[config.mk]
export PLATFORM = ihp-sg13g2
export DESIGN_NAME = rpc2_ctrl_axi_wr_data_packer
export DESIGN_NICKNAME = d
export VERILOG_FILES = /design/src/rtl/rpc2_ctrl_axi_wr_data_packer.sv
export SDC_FILE = /design/constraint.sdc
export NUM_CORES = 1
export LEC_CHECK = 0
export ABC_AREA = 1
export BUFFER_PORTS_ARGS = -buffer_cell sg13g2_buf_1
export CORE_ASPECT_RATIO = 1.2
export CORE_MARGIN = 25
export CORE_UTILIZATION = 51
export CTS_CLUSTER_SIZE = 8
export DETAILED_ROUTE_END_ITERATION = 8
export PLACE_DENSITY = 0.72
export SYNTH_ARGS = -nofsm -noshare
export SYNTH_HDL_FRONTEND = slang
export SYNTH_SLANG_ARGS = --single-unit
[constraint.sdc]
create_clock -name clk -period 3.15 [get_ports clk]
set_input_delay 0 -clock clk [delete_from_list [all_inputs] [get_ports clk]]
set_output_delay 0 -clock clk [all_outputs]
set_load 0.02 [all_outputs]
[src/rtl/rpc2_ctrl_axi_wr_data_packer.sv]
// AXI W-channel front end: packs narrow/unaligned beats into {valid, strb, data}
// words for the WDAT FIFO, tracks burst length against WLAST and drains bad bursts.
module rpc2_ctrl_axi_wr_data_packer #(
   parameter int unsigned C_AXI_DATA_WIDTH     = 32,
   parameter int unsigned C_AXI_LEN_WIDTH      = 8,
   parameter int unsigned WDAT_FIFO_DATA_WIDTH = C_AXI_DATA_WIDTH + 2 * (C_AXI_DATA_WIDTH / 8)
) (
   input  logic                                  clk,
   input  logic                                  reset_n,
   input  logic                                  cmd_valid,
   output logic                                  cmd_ready,
   input  logic [C_AXI_LEN_WIDTH-1:0]            cmd_len,
   input  logic [2:0]                            cmd_size,
   input  logic                                  cmd_fixed,
   input  logic [$clog2(C_AXI_DATA_WIDTH/8)-1:0] cmd_addr,
   input  logic [C_AXI_DATA_WIDTH-1:0]           AXI_WDATA,
   input  logic [C_AXI_DATA_WIDTH/8-1:0]         AXI_WSTRB,
   input  logic                                  AXI_WLAST,
   input  logic                                  AXI_WVALID,
   output logic                                  AXI_WREADY,
   input  logic                                  wdat_full,
   output logic                                  wdat_wr_en,
   output logic [WDAT_FIFO_DATA_WIDTH-1:0]       wdat_din,
   output logic                                  wready_done,
   output logic                                  wlast_err
);

   localparam int unsigned DW = C_AXI_DATA_WIDTH;
   localparam int unsigned NB = DW / 8;
   localparam int unsigned LB = $clog2(NB);
   localparam int unsigned PW = LB + 1;
   localparam int unsigned LW = C_AXI_LEN_WIDTH;
   localparam int unsigned WF = WDAT_FIFO_DATA_WIDTH;

   typedef enum logic [1:0] {ST_IDLE, ST_DATA, ST_DRAIN} state_e;

   state_e          state_q, state_d;
   logic [LW-1:0]   len_q, len_d, beat_cnt_q, beat_cnt_d;
   logic            fixed_q, fixed_d;
   logic [2:0]      esz_q, esz_d;
   logic [LB-1:0]   ptr_q, ptr_d;
   logic [NB-1:0]   acc_valid_q, acc_valid_d, acc_strb_q, acc_strb_d;
   logic [DW-1:0]   acc_data_q, acc_data_d;
   logic [NB-1:0]   out_valid_q, out_valid_d, out_strb_q, out_strb_d;
   logic [DW-1:0]   out_data_q, out_data_d;
   logic            out_v_q, out_v_d;

   logic            wready, beat_acc, data_beat, final_beat, emit, push;
   logic [2:0]      esz_in;
   logic [LB-1:0]   addr_mask;
   logic [PW-1:0]   bpb, ptr_end;
   logic [NB-1:0]   lane_m, mrg_valid, mrg_strb;
   logic [DW-1:0]   mrg_data;

   always_ff @(posedge clk or negedge reset_n) begin
      if (!reset_n) state_q <= ST_IDLE;
      else          state_q <= state_d;
   end

   always_comb begin
      state_d = state_q;
      case (state_q)
         ST_IDLE:  if (cmd_valid) state_d = ST_DATA;
         ST_DATA:  if (data_beat && (AXI_WLAST || final_beat))
                      state_d = AXI_WLAST ? ST_IDLE : ST_DRAIN;
         ST_DRAIN: if (beat_acc && AXI_WLAST) state_d = ST_IDLE;
         default:  state_d = ST_IDLE;
      endcase
   end

   // Handshakes and burst-termination flags
   always_comb begin
      cmd_ready = 1'b0;
      wready    = 1'b0;
      case (state_q)
         ST_IDLE:  cmd_ready = 1'b1;
         ST_DATA:  wready    = ~out_v_q | ~wdat_full;
         ST_DRAIN: wready    = 1'b1;
         default:  ;
      endcase
      beat_acc    = AXI_WVALID & wready;
      data_beat   = beat_acc & (state_q == ST_DATA);
      final_beat  = (beat_cnt_q == len_q);
      emit        = data_beat & (fixed_q | (ptr_end == PW'(NB)) | final_beat | AXI_WLAST);
      wready_done = data_beat & (final_beat | AXI_WLAST);
      wlast_err   = data_beat & (final_beat ^ AXI_WLAST);
   end

   assign push       = out_v_q & ~wdat_full;
   assign AXI_WREADY = wready;
   assign wdat_wr_en = push;
   assign wdat_din   = WF'({out_valid_q, out_strb_q, out_data_q});

   // Lane selection and merge of the current beat into the accumulator
   always_comb begin
      esz_in    = (cmd_size > 3'(LB)) ? 3'(LB) : cmd_size;
      addr_mask = LB'((PW'(1) << esz_in) - PW'(1));
      bpb       = PW'(1) << esz_q;
      ptr_end   = PW'(ptr_q) + bpb;
      lane_m    = '0;
      mrg_valid = acc_valid_q;
      mrg_strb  = acc_strb_q;
      mrg_data  = acc_data_q;
      for (int unsigned i = 0; i < NB; i++) begin
         lane_m[i]    = (PW'(i) >= PW'(ptr_q)) && (PW'(i) < ptr_end);
         mrg_valid[i] = acc_valid_q[i] | lane_m[i];
         mrg_strb[i]  = acc_strb_q[i] | (lane_m[i] & AXI_WSTRB[i]);
         if (lane_m[i] && AXI_WSTRB[i]) mrg_data[8*i +: 8] = AXI_WDATA[8*i +: 8];
      end
   end

   always_comb begin
      len_d       = len_q;
      beat_cnt_d  = beat_cnt_q;
      fixed_d     = fixed_q;
      esz_d       = esz_q;
      ptr_d       = ptr_q;
      acc_valid_d = acc_valid_q;
      acc_strb_d  = acc_strb_q;
      acc_data_d  = acc_data_q;
      out_valid_d = out_valid_q;
      out_strb_d  = out_strb_q;
      out_data_d  = out_data_q;
      out_v_d     = out_v_q;
      if (push) out_v_d = 1'b0;
      if (state_q == ST_IDLE && cmd_valid) begin
         len_d      = cmd_len;
         fixed_d    = cmd_fixed;
         esz_d      = esz_in;
         ptr_d      = cmd_addr & ~addr_mask;
         beat_cnt_d = '0;
      end
      if (data_beat) begin
         if (emit) begin
            out_valid_d = mrg_valid;
            out_strb_d  = mrg_strb;
            out_data_d  = mrg_data;
            out_v_d     = 1'b1;
            acc_valid_d = '0;
            acc_strb_d  = '0;
            acc_data_d  = '0;
         end else begin
            acc_valid_d = mrg_valid;
            acc_strb_d  = mrg_strb;
            acc_data_d  = mrg_data;
         end
         if (!fixed_q) ptr_d = LB'(ptr_end);
         beat_cnt_d = beat_cnt_q + LW'(1);
      end
   end

   always_ff @(posedge clk or negedge reset_n) begin
      if (!reset_n) begin
         len_q       <= '0;
         beat_cnt_q  <= '0;
         fixed_q     <= 1'b0;
         esz_q       <= '0;
         ptr_q       <= '0;
         acc_valid_q <= '0;
         acc_strb_q  <= '0;
         acc_data_q  <= '0;
         out_valid_q <= '0;
         out_strb_q  <= '0;
         out_data_q  <= '0;
         out_v_q     <= 1'b0;
      end else begin
         len_q       <= len_d;
         beat_cnt_q  <= beat_cnt_d;
         fixed_q     <= fixed_d;
         esz_q       <= esz_d;
         ptr_q       <= ptr_d;
         acc_valid_q <= acc_valid_d;
         acc_strb_q  <= acc_strb_d;
         acc_data_q  <= acc_data_d;
         out_valid_q <= out_valid_d;
         out_strb_q  <= out_strb_d;
         out_data_q  <= out_data_d;
         out_v_q     <= out_v_d;
      end
   end

endmodule

==> tab_implementation.tex, run 1 <==
\begin{tabular}{lr}
\hline
Metric & Value \\
\hline
\multicolumn{2}{l}{\textbf{Clock network}} \\
\quad Later-pin clock latency in the skew report & 0.30 ns \\
\quad Clock transition at the registers of the reported paths & 0.03 ns \\
\quad Deepest level of the CTS H-tree & 4 \\
\quad Clock tree from TritonCTS & built \\
\quad Inserted Clock Buffers & 17 \\
\quad CTS root buffer & sg13g2\_buf\_8 \\
\quad Sinks on the clock net & 104 \\
\quad Max clock buf depth & 2 \\
\multicolumn{2}{l}{\textbf{Critical path}} \\
\quad Data arrival, critical path & 1.84 ns \\
\quad Req. time, crit path & 3.30 ns \\
\quad Category of the most critical setup path & flip-flop to flip-flop \\
\quad Depth of the most critical reg-to-reg path & 11 \\
\quad Worst reg2reg path startpoint & state\_q[0]\$\_DFFE\_PN0P\_ \\
\quad Endpoint class of the critical path & flip-flop \\
\quad Cells along the critical path & nor2b\_2, nand2\_2, nor2\_2, inv\_2, nor2\_2, inv\_2, nor2\_2, buf\_1, buf\_1, nand2\_1, o21ai\_1 \\
\quad Nature of the critical path startpoint & flip-flop \\
\quad R2R Setup Slk & 1.47 ns \\
\quad Most frequent cell on the critical path & sg13g2\_nor2\_2 \\
\quad Delay of the slowest critical-path stage & 0.23 ns \\
\quad Maximum fanout along the worst path & 8 \\
\quad Endpoint of the worst register-to-register path & acc\_data\_q[2]\$\_DFFE\_PN0P\_ \\
\quad Critical Path Slowest Stage Cell & sg13g2\_buf\_1 \\
\multicolumn{2}{l}{\textbf{Timing}} \\
\quad Fin. Hold Viols & 0 \\
\quad Transition time at the pin with the least slew margin & 0.2601 ns \\
\quad Final slew viol count & 0 \\
\quad Final Skew & 0.008983 ns \\
\quad Unrepaired setup endpoints after global routing & no \\
\quad Final setup margin & 1.467 ns \\
\quad Fraction of the cycle the final worst path needs & 0.5344 \\
\quad Relative slew margins & 0.8963 \\
\quad Fmax & 594.0 MHz \\
\quad Pins over their fanout limit & 1 \\
\quad Final total negative setup slack & 0 ns \\
\quad Min Tclk post-route & 1.683 ns \\
\quad Final setup violation count & 0 \\
\multicolumn{2}{l}{\textbf{Global route}} \\
\quad Initial antenna violation count & 0 \\
\quad Pin count of the biggest net entering global routing & 17 \\
\quad Overall routing resource usage & 0.07562 \\
\quad Wire length of the first global-routing pass & 29.12 mm \\
\quad Via count of the first global-routing pass & 4495 \\
\quad Total congestion overflow after global routing & 0 \\
\multicolumn{2}{l}{\textbf{Layout}} \\
\quad Most frequent cells in the layout & 204 x sg13g2\_nand2\_1, 153 x sg13g2\_buf\_1, 104 x sg13g2\_dfrbpq\_1 \\
\quad Final non-filler cell total & 781 \\
\quad Number of nets in the final layout & 831 \\
\quad Proportion of layout cells with a drive suffix above 1 & 0.06530 \\
\quad Most common cell after layout, fill and taps aside & sg13g2\_nand2\_1 \\
\quad Reg area & 5095 um\^{}2 \\
\quad Area of all placed cells without fillers & 11460 um\^{}2 \\
\quad Footprint of the multi-input gates & 3469 um\^{}2 \\
\quad Layout fillers & 881 \\
\quad Number of diodes added for antenna fixing & 0 \\
\quad Layout area overhead & 25.43\% \\
\multicolumn{2}{l}{\textbf{Logic synthesis}} \\
\quad Post-synth net total & 640 \\
\quad Post-Synthesis Cells & 584 \\
\quad Netlist cell types & 24 \\
\quad Syn Area/Cell & 15.65 um\^{}2 \\
\quad Proportion of synthesized chip area in sequential cells & 0.5575 \\
\quad Yosys synthesis warning count & 1 \\
\quad Post-synthesis instance area & 9139 um\^{}2 \\
\quad Flop and latch count out of synthesis & 104 \\
\multicolumn{2}{l}{\textbf{Min path}} \\
\quad Worst hold path cell count & 5 \\
\quad Worst hold path class & primary input to flip-flop \\
\quad Worst hold start & AXI\_WDATA[16] \\
\quad Worst Hold Endpoint & acc\_data\_q[16]\$\_DFFE\_PN0P\_ \\
\multicolumn{2}{l}{\textbf{Run status}} \\
\quad Status & finished, violations left \\
\quad Violations in the final reports & max-fanout violations \\
\multicolumn{2}{l}{\textbf{Routing}} \\
\quad Via density per instance & 5.588 \\
\quad Drc violations & 0 \\
\quad First-iteration detailed-routing DRC count & 261 \\
\quad Number of optimization iterations in the first detailed-route pass & 4 \\
\quad Count of nets left with antenna violations after detail routing & 0 \\
\quad Detailed Route WL & 18.32 mm \\
\quad Wire length per cell & 23.45 um \\
\quad Number of vias after detailed routing & 4364 \\
\multicolumn{2}{l}{\textbf{Placement}} \\
\quad Last weighted congestion value of the routability-driven placer & 0.5167 \\
\quad Quantity of I/O buffers inserted on ports & 100 \\
\quad Worst setup slack after placement & 1.486 ns \\
\quad Cell area reported after detailed placement & 9919 um\^{}2 \\
\quad Estimated wirelength of the detail-placed design & 14.28 mm \\
\quad Placed Cells incl. Taps & 710 \\
\multicolumn{2}{l}{\textbf{Floorplanning}} \\
\quad Initial Utilization & 0.5239 \\
\quad Height of the die & 196.6 um \\
\quad Die outline width & 172.2 um \\
\quad Row cnt & 38 \\
\quad \# IOs & 101 \\
\quad Die ar. & 33860 um\^{}2 \\
\quad Floorplan core area & 17440 um\^{}2 \\
\quad Well-tap cell count & 0 \\
\multicolumn{2}{l}{\textbf{Run}} \\
\quad Max capacitance violation total & 0 \\
\multicolumn{2}{l}{\textbf{Pwr}} \\
\quad Cell area power density & 466.5 nW/um\^{}2 \\
\quad Pleak & 446.0 nW \\
\quad Largest vdd supply drop & 8506 uV \\
\quad Final Power & 5.347 mW \\
\hline
\end{tabular}
[state kept, by name (all words and copies together), names as in the netlist, 2 cells and up]
signal       cells
acc_data_q      32
acc_strb_q       4
acc_valid_q      4
beat_cnt_q       8
esz_q            2
len_q            8
out_data_q      32
out_strb_q       4
out_valid_q      4
ptr_q            2
state_q          2
[worst max path at each step]
stage               slack (ns)              startpoint                         end  cells past startpoint
floorplan                 2.03    ptr_q[0]$_DFFE_PN0P_  out_data_q[24]$_DFFE_PN0P_                     11
global placement          1.55  state_q[0]$_DFFE_PN0P_   acc_data_q[2]$_DFFE_PN0P_                     11
detailed placement        1.49  state_q[0]$_DFFE_PN0P_   acc_data_q[2]$_DFFE_PN0P_                     11
CTS                       1.48    ptr_q[0]$_DFFE_PN0P_  out_data_q[11]$_DFFE_PN0P_                     12
global route              1.29    ptr_q[0]$_DFFE_PN0P_  out_data_q[24]$_DFFE_PN0P_                     12
finish                    1.47  state_q[0]$_DFFE_PN0P_   acc_data_q[2]$_DFFE_PN0P_                     11
[cells in the mapped netlist, drive strengths merged]
cell type	number	area (um^2)
inv	44	244.9
nor2	48	362.9
nand2	227	1731
nand3	14	127.0
dfrbpq	104	5095
o21ai	34	308.4
buf	27	330.2
nor2b	7	74.39
a21oi	38	344.7
mux2	8	145.2
nand2b	9	87.09
a21o	1	12.70
nand3b	1	12.70
nor3	4	36.29
xnor2	9	130.6
nand4	8	87.09
or2	1	9.072
[critical path, delay by kind of cell (launching register included)]
family | cells | cell delay [ns]
AND/OR/NAND/NOR | 6 | 0.73
buffers and inverters | 4 | 0.56
flip-flops | 1 | 0.19
AO/OA/AOI/OAI | 1 | 0.06
[where the power goes]
group | internal, mW | switching (mW)
clock | 0.768 | 0.377
sequential | 2.56 | 0.170
combinational | 0.539 | 0.931
[logic make-up (layout without fill, tap and decap cells)]
kind of cell,count (synthesis),in the layout,synth area share
AO/OA/AOI/OAI,73,73,0.07286
flip-flops,104,104,0.5575
buffers and inverters,71,268,0.06293
multiplexers,8,8,0.01588
XOR/XNOR,9,9,0.01429
AND/OR/NAND/NOR,319,319,0.2766
[layout make-up]
cell class	count	share of cell area
Sequential cell	104	0.4444
Clock buffer	17	0.06537
Inverter	44	0.02137
Multi-Input combinational cell	409	0.3026
Timing Repair Buffer	199	0.1624
Clock inverter	8	0.003799
[metrics by stage]
step / hold slack, ns / util
6_report: 0.01079 / 0.6572
3_5_place_dp: 0.1706 / 0.5687
3_3_place_gp: 0.1645 / 0.5687
4_1_cts: 0.001126 / 0.6572
2_1_floorplan: 0.05576 / -
5_1_grt: 0.01694 / 0.6572
[metal layers]
layer / GRT usage / vias up / wire, um
Metal1: - / 2308 / -
Metal2: 0.1958 / 1953 / 10150
Metal3: 0.1137 / 99 / 7659
Metal4: 0.001043 / 4 / 464
Metal5: 0 / - / 40
[timing repair]
action,in CTS,in global routing
setup buffers,0,0
endpoints found under the hold margin,58,0
hold buffers,46,0
gates resized for setup,0,0
No activity file was read; power rests on OpenSTA's default activity.
==> run 2: changes to the inputs <==
--- a/config.mk
+++ b/config.mk
@@ -5,7 +5,7 @@
 export SDC_FILE = /design/constraint.sdc
 export NUM_CORES = 1
 export LEC_CHECK = 0
-export ABC_AREA = 1
+export ABC_AREA = 0
 export BUFFER_PORTS_ARGS = -buffer_cell sg13g2_buf_1
 export CORE_ASPECT_RATIO = 1.2
 export CORE_MARGIN = 25
==> constraint.sdc (replaced) <==
create_clock -name clk -period 1.6 [get_ports clk]
set_input_delay 0 -clock clk [delete_from_list [all_inputs] [get_ports clk]]
set_output_delay 0 -clock clk [all_outputs]
set_load 0.02 [all_outputs]
==> run 2 against run 1 <==
Net effect: the run still ends with max-fanout violations unresolved; via count decreased by 7.9%; synthesized area increased by 2.1%; register-to-register slack lost 1.4 ns.
==> tab_implementation.tex, run 2 <==
\begin{tabular}{lr}
\hline
Metric & Value \\
\hline
\multicolumn{2}{l}{\textbf{Run status}} \\
\quad Status & finished, violations left \\
\quad Violations in the final reports & max-fanout violations \\
\multicolumn{2}{l}{\textbf{Routing}} \\
\quad Via density per instance & 5.956 \\
\quad Wire length on Metal3 & 7.774 mm \\
\quad Wire length per cell & 27.38 um \\
\quad Sum of routed wire segments on Metal2 & 10.34 mm \\
\quad First-iteration detailed-routing DRC count & 217 \\
\quad Detailed Route WL & 18.48 mm \\
\quad Number of optimization iterations in the first detailed-route pass & 4 \\
\quad Drc violations & 0 \\
\quad Number of vias after detailed routing & 4020 \\
\quad Metal4 WL post-DR & 371 um \\
\quad Count of nets left with antenna violations after detail routing & 0 \\
\multicolumn{2}{l}{\textbf{Clock network}} \\
\quad Deepest level of the CTS H-tree & 4 \\
\quad Setup bufs post-CTS & 0 \\
\quad Inserted Clock Buffers & 17 \\
\quad Clock tree from TritonCTS & built \\
\quad CTS root buffer & sg13g2\_buf\_8 \\
\quad Clock transition at the registers of the reported paths & 0.03 ns \\
\quad Sinks on the clock net & 104 \\
\quad Max clock buf depth & 2 \\
\quad Later-pin clock latency in the skew report & 0.30 ns \\
\multicolumn{2}{l}{\textbf{Timing}} \\
\quad Final setup violation count & 0 \\
\quad Pins over their fanout limit & 1 \\
\quad Final Skew & 0.01244 ns \\
\quad Fraction of the cycle the final worst path needs & 0.9383 \\
\quad Final setup margin & 0.09866 ns \\
\quad Fin. Hold Viols & 0 \\
\quad Transition time at the pin with the least slew margin & 0.2532 ns \\
\quad Worst hold slack & 0.01776 ns \\
\quad Fmax & 666.1 MHz \\
\quad Final slew viol count & 0 \\
\quad Min Tclk post-route & 1.501 ns \\
\quad Final total negative setup slack & 0 ns \\
\quad Relative slew margins & 0.8990 \\
\quad Unrepaired setup endpoints after global routing & no \\
\multicolumn{2}{l}{\textbf{Critical path}} \\
\quad Endpoint class of the critical path & output pin \\
\quad Category of the most critical setup path & flip-flop to output pin \\
\quad Nature of the critical path startpoint & flip-flop \\
\quad Maximum fanout along the worst path & 8 \\
\quad Data arrival, critical path & 1.50 ns \\
\quad Req. time, crit path & 1.60 ns \\
\multicolumn{2}{l}{\textbf{Global route}} \\
\quad Wire length of the first global-routing pass & 29.06 mm \\
\quad Total congestion overflow after global routing & 0 \\
\quad Initial antenna violation count & 0 \\
\quad Pin count of the biggest net entering global routing & 17 \\
\quad Overall routing resource usage & 0.07317 \\
\quad Via count of the first global-routing pass & 4233 \\
\multicolumn{2}{l}{\textbf{Placement}} \\
\quad Cell area reported after detailed placement & 9968 um\^{}2 \\
\quad Estimated wirelength of the detail-placed design & 14.02 mm \\
\quad Placed Cells incl. Taps & 598 \\
\quad Worst setup slack after placement & 0.1361 ns \\
\quad Last weighted congestion value of the routability-driven placer & 0.5219 \\
\quad Quantity of I/O buffers inserted on ports & 100 \\
\multicolumn{2}{l}{\textbf{Logic synthesis}} \\
\quad Post-Synthesis Cells & 472 \\
\quad Flop and latch count out of synthesis & 104 \\
\quad Syn Area/Cell & 19.77 um\^{}2 \\
\quad Netlist cell types & 32 \\
\quad Post-synthesis instance area & 9333 um\^{}2 \\
\quad Yosys synthesis warning count & 1 \\
\quad Commonest register cell after synthesis & sg13g2\_dfrbpq\_1 \\
\quad Main area contributors after synthesis & sg13g2\_dfrbpq\_1 55\%, sg13g2\_mux2\_1 14\%, sg13g2\_o21ai\_1 5.2\% \\
\quad Commonest cells post-synth & 104 x sg13g2\_dfrbpq\_1, 72 x sg13g2\_mux2\_1, 53 x sg13g2\_o21ai\_1 \\
\quad Synth top area share & 0.5459 \\
\quad Cell taking the most area after synthesis & sg13g2\_dfrbpq\_1 \\
\quad Proportion of synthesized chip area in sequential cells & 0.5459 \\
\quad Post-synth net total & 528 \\
\quad Most frequent cell after synthesis & sg13g2\_dfrbpq\_1 \\
\multicolumn{2}{l}{\textbf{Layout}} \\
\quad Largest registers & acc\_data\_q: 32 flops, out\_data\_q: 32 flops \\
\quad Layout fillers & 797 \\
\quad Area of all placed cells without fillers & 11630 um\^{}2 \\
\quad Number of nets in the final layout & 725 \\
\quad Number of diodes added for antenna fixing & 0 \\
\quad Proportion of layout cells with a drive suffix above 1 & 0.05481 \\
\quad End-of-flow core utilization & 0.6590 \\
\quad Most frequent cells in the layout & 149 x sg13g2\_buf\_1, 104 x sg13g2\_dfrbpq\_1, 72 x sg13g2\_mux2\_1 \\
\quad Most common cell after layout, fill and taps aside & sg13g2\_buf\_1 \\
\quad Footprint of the multi-input gates & 3491 um\^{}2 \\
\quad Final non-filler cell total & 675 \\
\quad Reg area & 5095 um\^{}2 \\
\quad Layout area overhead & 24.63\% \\
\multicolumn{2}{l}{\textbf{Pwr}} \\
\quad Pleak & 470.1 nW \\
\quad Largest vdd supply drop & 25210 uV \\
\quad Cell area power density & 838.9 nW/um\^{}2 \\
\quad Final Power & 9.758 mW \\
\multicolumn{2}{l}{\textbf{Floorplanning}} \\
\quad Row cnt & 38 \\
\quad Floorplan core area & 17650 um\^{}2 \\
\quad Initial Utilization & 0.5288 \\
\quad Well-tap cell count & 0 \\
\quad \# IOs & 101 \\
\quad Die ar. & 34380 um\^{}2 \\
\quad Height of the die & 198.2 um \\
\quad Die outline width & 173.5 um \\
\multicolumn{2}{l}{\textbf{Min path}} \\
\quad Worst hold path class & primary input to flip-flop \\
\multicolumn{2}{l}{\textbf{Run}} \\
\quad Max capacitance violation total & 0 \\
\hline
\end{tabular}
[run 2: kinds of logic after synthesis]
logic type      Yosys count  share of synthesized area
mux                      72                     0.1400
flops                   104                     0.5459
buf+inv                  71                    0.08223
simple gates            128                     0.1225
compound gates           86                    0.09234
xor+xnor                 11                    0.01711
[run 2: final timing paths]
check / from / end / slack (ns) / cells after the start
max reg2reg: beat_cnt_q[0]$_DFFE_PN0P_ / acc_data_q[22]$_DFFE_PN0P_ / 0.1 / 8
max in group asynchronous: reset_n / out_strb_q[3]$_DFFE_PN0P_ / 1.00 / 4
max: state_q[1]$_DFFE_PN0P_ / wready_done / 0.1 / 5
min in group asynchronous: reset_n / out_data_q[9]$_DFFE_PN0P_ / 0.03 / 1
min reg2reg: acc_valid_q[3]$_DFFE_PN0P_ / acc_valid_q[3]$_DFFE_PN0P_ / 0.28 / 2
min: AXI_WSTRB[1] / acc_strb_q[1]$_DFFE_PN0P_ / 0.02 / 5
[run 2: layout make-up]
type | count | share of cell area
flip-flops and latches | 104 | 0.4380
clock inverters | 8 | 0.003744
multi-input cells | 297 | 0.3001
inverters | 39 | 0.01825
repair buffers | 210 | 0.1755
clock buffers | 17 | 0.06442
[run 2: worst max-delay path: stages, from the launching register on]
cell	delay (ns)
sg13g2_dfrbpq_1	0.21
sg13g2_nand3b_1	0.18
sg13g2_nand2b_2	0.23
sg13g2_buf_1	0.20
sg13g2_a21oi_1	0.21
sg13g2_buf_1	0.18
[run 2: what timing repair did]
item / 4_1_cts / 5_1_grt
resized for setup: 0 / 5
hold buffers: 52 / 0
endpoints found under the hold margin: 55 / 0
setup endpoints to repair: 0 / 3
[run 2: report_power, final]
group	internal [mW]	total [mW]	switching, mW
Clock	1.51	2.26	0.749
Sequential	4.72	5.07	0.348
Combinational	1.14	2.43	1.29
[run 2: layer usage]
metal   vias up  GRT usage  part of all wire
Metal3       64     0.1093              0.42
Metal5        -          0                 0
Metal1     2100          -                 -
Metal2     1856     0.1932              0.56
Metal4        0          0             0.020
==> run 3: changes to the inputs <==
--- a/config.mk
+++ b/config.mk
@@ -5,9 +5,8 @@
 export SDC_FILE = /design/constraint.sdc
 export NUM_CORES = 1
 export LEC_CHECK = 0
-export ABC_AREA = 0
+export ABC_AREA = 1
 export BUFFER_PORTS_ARGS = -buffer_cell sg13g2_buf_1
-export CORE_ASPECT_RATIO = 1.2
 export CORE_MARGIN = 25
 export CORE_UTILIZATION = 51
 export CTS_CLUSTER_SIZE = 8
==> run 3 against run 2 <==
Net effect: combinational power rose by 22%; routed wire length fell by 3.2%; the run still ends with max-fanout violations unresolved; register-to-register slack improved by 0.04 ns; core utilization fell by 1.3 points; critical path depth rose by 3; worst hold slack improved by 0.082 ns; clock power fell by 38%; non-clock buffer count rose by 6.
==> tab_implementation.tex, run 3 (synthesized netlist as in run 1, its figures left out) <==
\begin{tabular}{lr}
\hline
Metric & Value \\
\hline
\multicolumn{2}{l}{\textbf{Critical path}} \\
\quad Data arrival, critical path & 1.68 ns \\
\quad Req. time, crit path & 1.82 ns \\
\quad Worst reg2reg path startpoint & beat\_cnt\_q[0]\$\_DFFE\_PN0P\_ \\
\quad Maximum fanout along the worst path & 6 \\
\quad R2R Setup Slk & 0.14 ns \\
\quad Category of the most critical setup path & flip-flop to flip-flop \\
\quad Depth of the most critical reg-to-reg path & 8 \\
\quad Nature of the critical path startpoint & flip-flop \\
\quad Endpoint class of the critical path & flip-flop \\
\quad Endpoint of the worst register-to-register path & state\_q[1]\$\_DFFE\_PN0P\_ \\
\multicolumn{2}{l}{\textbf{Pwr}} \\
\quad Pleak & 461.8 nW \\
\quad Final Power & 9.722 mW \\
\quad Largest vdd supply drop & 16860 uV \\
\quad Cell area power density & 855.1 nW/um\^{}2 \\
\multicolumn{2}{l}{\textbf{Floorplanning}} \\
\quad Row cnt & 35 \\
\quad Height of the die & 183.9 um \\
\quad Die ar. & 33810 um\^{}2 \\
\quad Floorplan core area & 17590 um\^{}2 \\
\quad Initial Utilization & 0.5195 \\
\quad \# IOs & 101 \\
\quad Well-tap cell count & 0 \\
\quad Die outline width & 183.9 um \\
\multicolumn{2}{l}{\textbf{Routing}} \\
\quad First-iteration detailed-routing DRC count & 179 \\
\quad Detailed Route WL & 17.88 mm \\
\quad Sum of routed wire segments on Metal2 & 10.01 mm \\
\quad Wire length on Metal3 & 7.556 mm \\
\quad Metal4 WL post-DR & 312 um \\
\quad Drc violations & 0 \\
\quad Count of nets left with antenna violations after detail routing & 0 \\
\quad Number of optimization iterations in the first detailed-route pass & 4 \\
\quad Number of vias after detailed routing & 4355 \\
\quad Wire length per cell & 22.41 um \\
\quad Via density per instance & 5.457 \\
\multicolumn{2}{l}{\textbf{Timing}} \\
\quad Final setup violation count & 0 \\
\quad Pins over their fanout limit & 1 \\
\quad Worst hold slack & 0.1002 ns \\
\quad Unrepaired setup endpoints after global routing & no \\
\quad Min Tclk post-route & 1.464 ns \\
\quad Transition time at the pin with the least slew margin & 0.2368 ns \\
\quad Fraction of the cycle the final worst path needs & 0.9148 \\
\quad Fmax & 683.2 MHz \\
\quad Relative slew margins & 0.9056 \\
\quad Final slew viol count & 0 \\
\quad Final total negative setup slack & 0 ns \\
\quad Fin. Hold Viols & 0 \\
\quad Final Skew & 0.008409 ns \\
\multicolumn{2}{l}{\textbf{Clock network}} \\
\quad Later-pin clock latency in the skew report & 0.34 ns \\
\quad Max clock buf depth & 2 \\
\quad Inserted Clock Buffers & 17 \\
\quad Number of resized instances in the post-cts repair step & 0 \\
\quad Clock tree from TritonCTS & built \\
\quad Deepest level of the CTS H-tree & 4 \\
\quad Clock transition at the registers of the reported paths & 0.04 ns \\
\quad Sinks on the clock net & 104 \\
\quad CTS root buffer & sg13g2\_buf\_4 \\
\multicolumn{2}{l}{\textbf{Layout}} \\
\quad Number of diodes added for antenna fixing & 0 \\
\quad Proportion of layout cells with a drive suffix above 1 & 0.07268 \\
\quad Most common cell after layout, fill and taps aside & sg13g2\_nand2\_1 \\
\quad Layout fillers & 878 \\
\quad Layout area overhead & 24.40\% \\
\quad Largest registers & acc\_data\_q: 32 flops, out\_data\_q: 32 flops \\
\quad Most frequent cells in the layout & 204 x sg13g2\_nand2\_1, 155 x sg13g2\_buf\_1, 104 x sg13g2\_dfrbpq\_1 \\
\quad Number of nets in the final layout & 848 \\
\multicolumn{2}{l}{\textbf{Placement}} \\
\quad Estimated wirelength of the detail-placed design & 14.01 mm \\
\quad Quantity of I/O buffers inserted on ports & 100 \\
\quad Last weighted congestion value of the routability-driven placer & 0.5217 \\
\multicolumn{2}{l}{\textbf{Global route}} \\
\quad Wire length of the first global-routing pass & 29.02 mm \\
\quad Total congestion overflow after global routing & 0 \\
\quad Pin count of the biggest net entering global routing & 17 \\
\quad Via count of the first global-routing pass & 4548 \\
\quad Overall routing resource usage & 0.07390 \\
\quad Initial antenna violation count & 0 \\
\multicolumn{2}{l}{\textbf{Min path}} \\
\quad Worst hold path class & primary input to async pin \\
\multicolumn{2}{l}{\textbf{Run status}} \\
\quad Status & finished, violations left \\
\quad Violations in the final reports & max-fanout violations \\
\multicolumn{2}{l}{\textbf{Run}} \\
\quad Max capacitance violation total & 0 \\
\hline
\end{tabular}
==> run 3: cell types whose count changed in the layout (fill, tap and decap cells not counted), moves of 19 or more <==
cell	change
sg13g2_o21ai_1	-19
sg13g2_nand2_2	+22
sg13g2_nor2_1	+21
sg13g2_nand2_1	+174
sg13g2_a21oi_1	+25
sg13g2_mux2_1	-64
==> run 3: worst max path at each step <==
stage                                    startpoint                    endpoint  cells after the start
after floorplan                ptr_q[0]$_DFFE_PN0P_  out_data_q[24]$_DFFE_PN0P_                     11
after global placement         ptr_q[0]$_DFFE_PN0P_  out_data_q[19]$_DFFE_PN0P_                     10
after detailed placement       ptr_q[0]$_DFFE_PN0P_  acc_data_q[19]$_DFFE_PN0P_                     10
final                     beat_cnt_q[0]$_DFFE_PN0P_      state_q[1]$_DFFE_PN0P_                      8
after CTS                      ptr_q[0]$_DFFE_PN0P_  out_data_q[19]$_DFFE_PN0P_                     10
after global routing           ptr_q[0]$_DFFE_PN0P_  out_data_q[29]$_DFFE_PN0P_                     11
==> run 3: metrics by stage <==
stage                     std cells  utilization  area (um^2)  setup slack [ns]
after floorplan                 584            -         9139            0.4799
after global placement          718       0.5706        10040            0.2143
after detailed placement        718       0.5706        10040            0.1431
after CTS                       797       0.6455        11350            0.1339
after global routing            798       0.6463        11370           0.01852
final                           798       0.6463        11370            0.1363
==> run 3: final cells by class <==
class                           count  area (um^2)  share of cell area
Clock buffer                       17        391.9             0.03447
Multi-Input combinational cell    409         3469              0.3051
Clock inverter                      8        43.55            0.003830
Inverter                           44        244.9             0.02154
Sequential cell                   104         5095              0.4481
Timing Repair Buffer              216         2125              0.1869
==> run 3: repair_timing <==
action,4_1_cts,5_1_grt
setup buffers,0,1
hold buffers,54,0
endpoints found under the hold margin,81,0
setup endpoints to repair,0,3
==> run 3: worst max-delay path: stages, from the launching register on <==
cell and delay (ns):
sg13g2_dfrbpq_1 0.24, sg13g2_xnor2_1 0.12, sg13g2_nand2_1 0.06, sg13g2_nor2_1 0.11, sg13g2_a21oi_1 0.16, sg13g2_nor2_1 0.14
sg13g2_nor2b_1 0.07, sg13g2_a21oi_1 0.07, sg13g2_dlygate4sd3_1 0.37
==> run 3: layer usage <==
layer,vias to the layer above,track usage,share of wire
Metal5,-,0,0
Metal4,0,0,0.017
Metal3,70,0.1119,0.42
Metal2,1936,0.1929,0.56
Metal1,2349,-,-
==> run 3: where the power goes <==
part	total, mW	internal, mW	switching, mW
Combinational	2.96	1.14	1.82
Sequential	5.38	5.04	0.341
Clock	1.39	0.770	0.616
Total	9.72	6.95	2.78
